==> src/rtl/motor_hbridge_driver.sv <==
// motor_hbridge_driver: two H-bridge channels with PWM speed and break-before-make dead time.
// Optional soft-start ramp of the per-channel duty when MOTOR_RAMP_EN is defined.
module motor_hbridge_driver #(
   parameter int DUTY_W      = 5,
   parameter int PRESCALE    = 4,
   parameter int DEAD_CYCLES = 8
) (
   input  logic              clk,
   input  logic              rst_n,
   input  logic [1:0]        cmd_a,
   input  logic [1:0]        cmd_b,
   input  logic [DUTY_W-1:0] duty,
   output logic [1:0]        a_out,
   output logic [1:0]        b_out,
   output logic              dead_a,
   output logic              dead_b,
   output logic              pwm_tick
);
   localparam int PW = PRESCALE > 1 ? $clog2(PRESCALE) : 1;
   localparam int DW = DEAD_CYCLES > 1 ? $clog2(DEAD_CYCLES) : 1;

   typedef enum logic [2:0] {COAST, DEAD, FWD, REV, BRAKE} state_t;

   logic [PW-1:0]     r_pre;
   logic [DUTY_W-1:0] r_cnt;
   logic              r_tick;
   logic              w_cnt_en;
   logic              w_wrap;
   logic [1:0]        w_cmd [2];
   logic              w_pwm [2];
   state_t            r_st  [2];
   logic [DW-1:0]     r_dc  [2];
   logic [1:0]        r_tgt [2];
   logic [1:0]        r_out [2];

   function automatic state_t f_tgt(input logic [1:0] cmd);
      return cmd == 2'b10 ? FWD : cmd == 2'b01 ? REV : BRAKE;
   endfunction

   assign w_cnt_en = r_pre == PW'(PRESCALE - 1);
   assign w_wrap   = w_cnt_en && (r_cnt == '1);
   assign w_cmd[0] = cmd_a;
   assign w_cmd[1] = cmd_b;

   always_ff @(posedge clk or negedge rst_n) begin
      if (!rst_n) begin
         r_pre  <= '0;
         r_cnt  <= '0;
         r_tick <= 1'b0;
      end else begin
         r_pre  <= w_cnt_en ? '0 : r_pre + 1'b1;
         r_cnt  <= w_cnt_en ? r_cnt + 1'b1 : r_cnt;
         r_tick <= w_wrap;
      end
   end

`ifdef MOTOR_RAMP_EN
   logic [DUTY_W-1:0] r_dq [2];
   logic              w_enter [2];

   always_comb begin
      for (int c = 0; c < 2; c++) begin
         w_pwm[c]   = r_cnt < r_dq[c];
         w_enter[c] = r_st[c] == DEAD && w_cmd[c] == r_tgt[c] && r_dc[c] == '0 && r_tgt[c] != 2'b11;
      end
   end

   // Entering FWD/REV restarts the ramp from zero so the motor soft-starts.
   always_ff @(posedge clk or negedge rst_n) begin
      if (!rst_n) begin
         for (int c = 0; c < 2; c++) r_dq[c] <= '0;
      end else begin
         for (int c = 0; c < 2; c++)
            r_dq[c] <= w_enter[c] ? '0 :
                       !w_wrap ? r_dq[c] :
                       r_dq[c] < duty ? r_dq[c] + 1'b1 :
                       r_dq[c] > duty ? r_dq[c] - 1'b1 : r_dq[c];
      end
   end
`else
   logic [DUTY_W-1:0] r_duty;

   always_comb begin
      for (int c = 0; c < 2; c++) w_pwm[c] = r_cnt < r_duty;
   end

   always_ff @(posedge clk or negedge rst_n) begin
      if (!rst_n) r_duty <= '0;
      else if (w_wrap) r_duty <= duty;
   end
`endif

   always_ff @(posedge clk or negedge rst_n) begin
      if (!rst_n) begin
         for (int c = 0; c < 2; c++) begin
            r_st[c]  <= COAST;
            r_dc[c]  <= '0;
            r_tgt[c] <= 2'b00;
            r_out[c] <= 2'b00;
         end
      end else begin
         for (int c = 0; c < 2; c++) begin
            r_out[c] <= r_st[c] == FWD   ? {w_pwm[c], 1'b0} :
                        r_st[c] == REV   ? {1'b0, w_pwm[c]} :
                        r_st[c] == BRAKE ? 2'b11 : 2'b00;
            case (r_st[c])
               COAST: begin
                  if (w_cmd[c] != 2'b00) begin
                     r_st[c]  <= DEAD;
                     r_dc[c]  <= DW'(DEAD_CYCLES - 1);
                     r_tgt[c] <= w_cmd[c];
                  end
               end
               DEAD: begin
                  if (w_cmd[c] == 2'b00) r_st[c] <= COAST;
                  else if (w_cmd[c] != r_tgt[c]) begin
                     r_dc[c]  <= DW'(DEAD_CYCLES - 1);
                     r_tgt[c] <= w_cmd[c];
                  end else if (r_dc[c] == '0) r_st[c] <= f_tgt(r_tgt[c]);
                  else r_dc[c] <= r_dc[c] - 1'b1;
               end
               default: begin
                  // Any change of non-coast command is forced back through DEAD.
                  if (w_cmd[c] == 2'b00) r_st[c] <= COAST;
                  else if (w_cmd[c] != r_tgt[c]) begin
                     r_st[c]  <= DEAD;
                     r_dc[c]  <= DW'(DEAD_CYCLES - 1);
                     r_tgt[c] <= w_cmd[c];
                  end
               end
            endcase
         end
      end
   end

   assign a_out    = r_out[0];
   assign b_out    = r_out[1];
   assign dead_a   = r_st[0] == DEAD;
   assign dead_b   = r_st[1] == DEAD;
   assign pwm_tick = r_tick;
endmodule

==> config.mk <==
export PLATFORM = asap7
export DESIGN_NAME = motor_hbridge_driver
export DESIGN_NICKNAME = d
export VERILOG_FILES = /design/src/rtl/motor_hbridge_driver.sv
export SDC_FILE = /design/constraint.sdc
export NUM_CORES = 1
export LEC_CHECK = 0
export ABC_AREA = 0
export BUFFER_PORTS_ARGS = -buffer_cell BUFx2_ASAP7_75t_R
export CAP_MARGIN = 15
export CORE_ASPECT_RATIO = 1.4
export CORE_MARGIN = 1
export CORE_UTILIZATION = 50
export CORNER = TC
export CTS_CLUSTER_DIAMETER = 40
export DETAILED_ROUTE_END_ITERATION = 16
export PLACE_DENSITY = 0.71
export SYNTH_ARGS = -nofsm -noshare
export SYNTH_HDL_FRONTEND = slang
export SYNTH_SLANG_ARGS = --single-unit
==> constraint.sdc <==
# times in ps, capacitances in fF
create_clock -name clk -period 720 [get_ports clk]
set_input_delay 36 -clock clk [delete_from_list [all_inputs] [get_ports clk]]
set_output_delay 36 -clock clk [all_outputs]
set_load 2 [all_outputs]
# Word-level counts from Yosys, hierarchy flattened
# Cells that the tools add are included.
[op_classes]
n_addsub = 4
mux = 47
n_reduce_logical = 21
order_cmp = 1
eq_ne = 28
[op_table]
columns = ["operator", "n"]
rows = [
  ["$mux 3", 28],
  ["$mux 2", 15],
  ["$pmux 3 s2", 4],
  ["$eq 3x2->1 const B", 4],
  ["$logic_not 3->1", 4],
  ["$ne 3x3->1 const B", 4],
  ["$reduce_and 5->1", 2],
  ["$ne 2x2->1 const B", 4],
  ["$reduce_and 4->1", 2],
  ["$reduce_bool 2->1", 4],
  ["$reduce_bool 4->1", 2],
  ["$eq 2x2->1 const B", 3],
  ["$eq 3x1->1 const B", 2],
  ["$eq 3x3->1 const B", 2],
  ["$ne 3x1->1 const B", 2],
  ["$reduce_and 3->1", 2],
  ["$reduce_bool 3->1", 2],
  ["$sub 3x1->3 const B", 2],
  ["$add 5x1->5 const B", 1],
  ["$eq 5x5->1 const B", 1],
  ["$lt 5x5->1", 1],
  ["$eq 2x1->1 const B", 2],
  ["$logic_not 2->1", 2],
  ["$ne 2x1->1 const B", 2],
  ["other kinds (3)", 4],
]
[totals]
elab_cells = 113
input_bits = 11
reg_bits = 33
output_inout_bits = 7

# Longest topological paths before layout
# Gate-level depths: netlist of run 1.
[depth]
depth_word = 7
mapped_depth = 6
depth_no_buf = 5

# Worst setup path before layout of run 1
# Ideal clock, no wire load.
[synth_path]
path_kind = "flip-flop to flip-flop"
from = "reg r_pre[0]"
to = "reg r_duty[1]"
arrival_time_ps = 240.2
path_stages_with_launch = 7
synth_period_minus_slack_ps = 258.9
t_required_ps = 701.2
setup_slack_ps = 461.1
n_path_buf = 1
setup_time_ps = 18.8
path_cell_list = "DFFASRHQNx1 > OR3x1 > OR3x1 > OR3x1 > BUFx6f > NAND2x1 > OA21x2"
[synth_via]
elab_chain_len = 2
[synth_rtl]
columns = ["element", "line", "rtl"]
rows = [
  ["from (decl)", "24", "logic [PW-1:0] r_pre;"],
  ["from (signal assigned)", "51", "r_pre <= w_cnt_en ? '0 : r_pre + 1'b1;"],
  ["$eq 2x2->1", "40", "assign w_cnt_en = r_pre == PW'(PRESCALE - 1);"],
  ["$logic_and 1x1->1", "41", "assign w_wrap = w_cnt_en && (r_cnt == '1);"],
  ["to (signal assigned)", "89", "else if (w_wrap) r_duty <= duty;"],
  ["to (decl)", "81", "logic [DUTY_W-1:0] r_duty;"],
]
# Every way passes these cells.
# A chain may end at the register's enable or synchronous reset.

# Worst setup path in the final report of run 1
[layout_path]
from = "reg r_pre[0]"
to = "reg r_duty[2]"
# Same word-level chain as after synthesis.

==> results of run 1 <==
[layer usage]
layer  part of all wire  routed length (um)
M7                    0                   0
M6                    0                   0
M5                0.034                  13
M4                0.070                  27
M3                 0.54                 207
M2                 0.35                 135
[power groups by stage]
stage | Combinational (mW) | Sequential [mW] | Clock, mW
after floorplan | 0.00889 | 0.0413 | 0
after global placement | 0.0117 | 0.0417 | 0
after detailed placement | 0.0118 | 0.0417 | 0
after CTS | 0.0120 | 0.0404 | 0.0386
after global routing | 0.0131 | 0.0405 | 0.0401
final | 0.0123 | 0.0404 | 0.0378
[cells in the final DEF, fill, tap and decap left out, types with 5 or more instances in the layout]
cell type and instances:
AO21x1 12, INVx1 25, NOR2x1 11, TIEHIx1 33
XNOR2x2 5, AND3x1 13, DFFASRHQNx1 33, XOR2x2 5
NAND2x1 10, BUFx2 28, OA21x2 11, AND2x2 6
[sequential cells by signal, summed over array words and instances, names as in the netlist]
| register | cells |
|---|---|
| r_cnt | 5 |
| r_dc | 6 |
| pwm_tick | 1 |
| a_out | 2 |
| b_out | 2 |
| r_duty | 5 |
| r_pre | 2 |
| r_st | 6 |
| r_tgt | 4 |
[stage by stage]
stage               cells  utilization  hold slack, ps  worst slack [ps]
detailed placement    281        0.595            56.8               437
global placement      281        0.595            55.3               442
global route          295        0.621           0.537               422
finish                295        0.621            3.22               431
CTS                   292        0.617           0.202               430
floorplan             204            -            14.8               461
[kinds of logic after synthesis]
logic type	count (synthesis)	share of synthesized area
other cells	1	0.00171
compound gates	43	0.191
simple gates	57	0.203
xor+xnor	10	0.0626
flops	33	0.488
buf+inv	28	0.0540
[timing repair]
| action | CTS | global route |
|---|---|---|
| endpoints found under the hold margin | 3 | 3 |
| gates resized for setup | 0 | 0 |
| hold buffers | 3 | 3 |
[final cells by class]
type                            count  area share
Sequential cell                    33       0.401
Timing Repair Buffer               23      0.0538
Inverter                           26      0.0374
Clock buffer                        7      0.0248
Multi-Input combinational cell    110       0.375
Clock inverter                      1     0.00281
Tap cell                           62      0.0580
Tie cell                           33      0.0463
[worst min-delay path by stage]
stage / startpoint / to / slack, ps / depth (start not counted)
after floorplan: rst_n / a_out[0]$_DFF_PN0_ / 15 / 0
after global placement: r_pre[0]$_DFF_PN0_ / r_pre[0]$_DFF_PN0_ / 55 / 0
after detailed placement: r_pre[0]$_DFF_PN0_ / r_pre[0]$_DFF_PN0_ / 57 / 0
after CTS: duty[1] / r_duty[1]$_DFFE_PN0P_ / 0.2 / 2
after global routing: duty[2] / r_duty[2]$_DFFE_PN0P_ / 0.5 / 2
final: rst_n / r_duty[1]$_DFFE_PN0P_ / 3 / 1
==> reports/metrics.yaml, run 1 <==
hold_viol_final: 0
r2r_setup_slack_ps: 431
tightest_slew_ps: 137
yosysMostFrequentCell: "DFFASRHQNx1"
grt_util_m3: 0.135
skew_ps: 4.71
path_class: "register to register"
critPathRequiredTime_ps: 754
cp_slowest_stage_delay_ps: 79
seq_area_um2: 12.5
swShare: 0.303
boundaryPins: 18
multiInputGateArea_um2: 11.7
synthFlopType: "DFFASRHQNx1"
dieHeight_um: 10.5
min_period_ps: 289
fmax_mhz: 3450
wirelength_um: 384
synthDistinctLibCells: 29
crit_cells: 5
clkPwrFrac: 0.418
grt_pass1_vias: 1641
hold_class: "primary input to async pin"
arrival_ps: 324
cts-root-buf: "BUFx2"
internal_power_mw: 0.0631
grt_max_degree: 34
clkSinkCount: 33
status: "complete, no violations"
r2r_cells: 5
async_reset_ff_frac: 1.00
finalPower_mw: 0.0905
slew_violations: 0
avgSynthCellArea_um2: 0.149
yosys.area.top_type_share: 0.488
slowest_stage: "DFFASRHQNx1"
tns_ps: 0
cp-endpoint: "r_duty[2]$_DFFE_PN0P_"
cp_num_buf_inv: 0
num_antenna_cells: 0
endpoint_kind: "register"
core_area_um2: 50.2
synthToLayoutAreaGrowth_pct: 21.6
grt.busiest_layer: "M3"
r2r-start: "r_pre[0]$_DFF_PN0_"
gr-total-overflow: 0
synth_commonest_cells: "DFFASRHQNx1 (33), INVx1 (25), AND3x1 (13)"
portBuffers: 17
fin_area_um2: 31.2
ant_nets: 0
timing.rr.end: "r_duty[2]$_DFFE_PN0P_"
global_route.usage.m2: 0.117
dr.pass1.iters: 3
fin_nets: 243
cp-startpoint: "r_pre[0]$_DFF_PN0_"
path_delay_family: "simple AND/OR/NAND/NOR gates"
cts.path.max_buffers: 2
dieWidth_um: 8.05
placement.cell_area_um2: 29.9
via_count: 1689
p_per_area_nw_per_um2: 2910
numCtsBuffers: 5
synth_top_area_cell: "DFFASRHQNx1"
pwr-share-comb: 0.136
gp_congestion: 0.533
slew_headroom: 0.572
rsz0062_at_grt: "no"
finalSetupViolCount: 0
critPathLaunchType: "register"
grt_pass1_wl_um: 669
syn_inst: 172
start_util: 0.511
drive_gt1_frac: 0.288
clk_pin_slew_ps: 32
wl_per_cell_um: 1.30
cp_max_fo: 9
crit_top_cell: "OR3x1"
drc: 0
ir_drop_mv: 0.894
hpwl_um: 301
synth.area.top_cells: "DFFASRHQNx1 (49%), AND3x1 (4.4%), OA21x2 (4.4%)"
num_rows: 31
m4_usage: 0.0198
pwr-share-seq: 0.446
drtIter0Drc: 25
die_area_um2: 84.3
drv_cap: 0
insertion_delay_ps: 51
post-route-period-util: 0.402
crit_path_cell_trace: "OR3x1, OR3x1, OR3x1, NAND2x1, OA21x2"
nFillCells: 299
cts_tree: "done"
post_drt_via_cell_ratio: 5.73
netSwitchingPower_mw: 0.0274
synth.ff_latch_count: 33
yosysWarnings: 1
ys_seq_area_frac: 0.488
htreeDepth: 2
cellLeakagePower_nw: 22.2
post-cts-setup-buffers: 0
grt_util_all_layers: 0.0609
synth_area_um2: 25.6
Note: power is estimated with default switching activity, not from simulation.
==> run 2, diff against run 1 <==
--- a/config.mk
+++ b/config.mk
@@ -5,7 +5,7 @@
 export SDC_FILE = /design/constraint.sdc
 export NUM_CORES = 1
 export LEC_CHECK = 0
-export ABC_AREA = 0
+export ABC_AREA = 1
 export BUFFER_PORTS_ARGS = -buffer_cell BUFx2_ASAP7_75t_R
 export CAP_MARGIN = 15
 export CORE_ASPECT_RATIO = 1.4
@@ -14,7 +14,7 @@
 export CORNER = TC
 export CTS_CLUSTER_DIAMETER = 40
 export DETAILED_ROUTE_END_ITERATION = 16
-export PLACE_DENSITY = 0.71
+export PLACE_DENSITY = 0.7
 export SYNTH_ARGS = -nofsm -noshare
 export SYNTH_HDL_FRONTEND = slang
 export SYNTH_SLANG_ARGS = --single-unit
==> constraint.sdc (replaced) <==
# times in ps, capacitances in fF
create_clock -name clk -period 300 [get_ports clk]
set_input_delay 15 -clock clk [delete_from_list [all_inputs] [get_ports clk]]
set_output_delay 15 -clock clk [all_outputs]
set_load 2 [all_outputs]
==> run 2 against run 1 <==
Effect of this change: hold slack better by 2.2 ps; first-iteration DRC count down 32%; clock skew down 0.64 ps; global-route usage about the same; die area up 16%; synthesized cell count up 28%; via count up 15%.
==> reports/metrics.yaml, run 2 <==
status: "complete, no violations"
fmax_mhz: 3740  # +8.3%
gr-total-overflow: 0  # unchanged
path_delay_family: "compound AO/OA/AOI/OAI gates"
finalSetupViolCount: 0  # unchanged
grt_max_degree: 34  # unchanged
synth.area.top_cells: "DFFASRHQNx1 (40%), NAND2x1 (9.6%), NOR2x1 (6.8%)"
via_count: 1937  # +15%
cts-root-buf: "BUFx2"
post_drt_via_cell_ratio: 5.31  # -7.3%
synth_area_um2: 31.0  # +21%
tightest_slew_ps: 141  # +4.45 ps
num_rows: 34  # +9.7%
drc: 0  # unchanged
wirelength_um: 440  # +15%
synthDistinctLibCells: 26  # -10%
ant_nets: 0  # unchanged
dr.pass1.iters: 4  # +1
hold_path_end: "r_tgt[0]$_DFFE_PN0P_"
post-cts-setup-buffers: 0  # unchanged
grt_util_all_layers: 0.0610  # +0.000106
cellLeakagePower_nw: 23.9  # +7.7%
gp_congestion: 0.542  # +1.6%
cp_slowest_stage_delay_ps: 86  # +6 ps
hpwl_um: 341  # +14%
timing.rr.end: "r_st[2]$_DFFE_PN0P_"
tns_ps: 0  # unchanged
ys_seq_area_frac: 0.404  # -0.0845
synthToLayoutAreaGrowth_pct: 21.6  # about the same
r2r_cells: 6  # +1
global_route.usage.m2: 0.115  # -0.00197
boundaryPins: 18  # unchanged
r2r_setup_slack_ps: 33  # -398 ps
grt_pass1_wl_um: 779  # +16%
clk_pin_slew_ps: 30  # -2 ps
grt.busiest_layer: "M3"
ir_drop_mv: 2.37  # +160%
path_class: "register to register"
synthAdderAreaFrac: 0  # unchanged
finalPower_mw: 0.561  # +520%
crit_cells: 6  # +1
drv_cap: 0  # unchanged
slew_violations: 0  # unchanged
cp_max_fo: 8  # -1
cts.path.max_buffers: 2  # unchanged
syn_inst: 221  # +28%
dieWidth_um: 8.65  # +7.5%
core_area_um2: 60.5  # +21%
drive_gt1_frac: 0.283  # -0.00473
hold_viol_final: 0  # unchanged
skew_ps: 4.08  # -0.636 ps
portBuffers: 17  # unchanged
synth_commonest_cells: "NAND2x1 (34), DFFASRHQNx1 (33), INVx1 (33)"
clkSinkCount: 33  # unchanged
rsz0062_at_grt: "no"
synthFlopType: "DFFASRHQNx1"
endpoint_kind: "register"
hold_class: "primary input to register"
crit_path_cell_trace: "XOR2x1, NAND2x2, OAI21x1, OAI21x1, NOR2x1, NOR2x1"
cp_num_buf_inv: 0  # unchanged
synthSimpleGateAreaFrac: 0.291  # +0.0881
drtIter0Drc: 17  # -32%
slowest_stage: "DFFASRHQNx1"
yosysWarnings: 1  # unchanged
arrival_ps: 313  # -10 ps
m4_usage: 0.0149  # -0.00486
hold_start: "cmd_b[0]"
yosys.area.top_type_share: 0.404  # -0.0845
num_antenna_cells: 0  # unchanged
start_util: 0.513  # +0.00163
top_regs: "r_dc x6, r_st x6"
cts_tree: "done"
wl_per_cell_um: 1.21  # -7.4%
grt_util_m3: 0.140  # +0.00546
min_period_ps: 267  # -22.1 ps
critPathLaunchType: "register"
synthXorXnorAreaFrac: 0.0992  # +0.0367
final_common_cell: "BUFx2"
fin_nets: 307  # +26%
htreeDepth: 2  # unchanged
dieHeight_um: 11.3  # +8.1%
synth.ff_latch_count: 33  # unchanged
post-route-period-util: 0.891  # +0.489
r2r-start: "r_tgt[1]$_DFFE_PN0P_"
async_reset_ff_frac: 1.00  # unchanged
synth-compound-area-share: 0.148  # -0.0429
yosysMostFrequentCell: "NAND2x1"
synth_comb_area_leader: "simple AND/OR/NAND/NOR gates"
slew_headroom: 0.558  # -0.0139
numCtsBuffers: 5  # unchanged
grt_pass1_vias: 1960  # +19%
p_per_area_nw_per_um2: 14900  # +410%
min_path_cells: 3
avgSynthCellArea_um2: 0.140  # -5.9%
synth_top_area_cell: "DFFASRHQNx1"
critPathRequiredTime_ps: 346  # -408 ps
most-common-layout-cells: "BUFx2 (42), NAND2x1 (34), INVx1 (33), DFFASRHQNx1 (33), TIEHIx1 (33)"
die_area_um2: 97.9  # +16%
insertion_delay_ps: 51  # about the same
whs_ps: 5.46  # +2.24 ps
-- run 2: worst max path at each step --
| stage | from | endpoint | slack (ps) |
|---|---|---|---|
| 6_report | r_tgt[1]$_DFFE_PN0P_ | r_st[2]$_DFFE_PN0P_ | 33 |
| 4_1_cts | r_tgt[1]$_DFFE_PN0P_ | r_st[2]$_DFFE_PN0P_ | 33 |
| 3_3_place_gp | r_st[0]$_DFFE_PN0P_ | r_dc[0]$_DFFE_PN0P_ | 39 |
| 3_5_place_dp | r_st[0]$_DFFE_PN0P_ | r_dc[0]$_DFFE_PN0P_ | 34 |
| 2_1_floorplan | r_st[3]$_DFFE_PN0P_ | r_dc[3]$_DFFE_PN0P_ | 47 |
| 5_1_grt | r_st[0]$_DFFE_PN0P_ | r_dc[2]$_DFFE_PN0P_ | 22 |
-- run 2: layer usage --
| layer | vias up | wire length (um) |
|---|---|---|
| M1 | 805 | - |
| M2 | 1070 | 159 |
| M3 | 45 | 242 |
| M4 | 17 | 17 |
| M5 | 0 | 21 |
| M6 | 0 | 0 |
| M7 | - | 0 |
-- run 2: timing repair --
item                                   CTS  global route
hold buffers                            18             1
resized for setup                        0             0
setup endpoints to repair                0             0
endpoints found under the hold margin   42             1
-- run 2: layout make-up --
class	instances	area (um^2)
well taps	68	1.98
fillers	345	22.8
multi-input cells	149	16.7
repair buffers	37	2.71
inverters	37	1.69
flip-flops and latches	33	12.5
clock buffers	7	0.612
clock inverters	1	0.0729
tie cells	33	1.44
-- run 2: worst reg2reg max path, delay by kind of cell (launching register included) --
family / cells / stage delay (ps)
DFF: 1 / 86
and+or+nand+nor: 3 / 48
AOI/OAI and AO/OA: 2 / 93
xor gates and xnor gates: 1 / 36
-- run 2: logic make-up after synthesis --
| logic type | after synthesis |
|---|---|
| xor+xnor | 19 |
| buf+inv | 38 |
| other cells | 1 |
| simple gates | 90 |
| flops | 33 |
| compound gates | 40 |
-- run 2: metrics by stage --
| stage | utilization | cells | setup slack (ps) | area [um^2] |
|---|---|---|---|---|
| 2_1_floorplan | - | 253 | 47.1 | 32.4 |
| 3_3_place_gp | 0.589 | 338 | 38.8 | 35.6 |
| 3_5_place_dp | 0.589 | 338 | 34.2 | 35.6 |
| 4_1_cts | 0.622 | 364 | 32.7 | 37.6 |
| 5_1_grt | 0.623 | 365 | 22.2 | 37.7 |
| 6_report | 0.623 | 365 | 32.6 | 37.7 |
-- run 2: power breakdown --
| group | leakage, nW | switching (mW) | internal, mW |
|---|---|---|---|
| combinational | 17.6 | 0.193 | 0.117 |
| sequential | 5.59 | 0.0278 | 0.146 |
| clock | 0.725 | 0.0435 | 0.0327 |
| total | 23.9 | 0.264 | 0.297 |
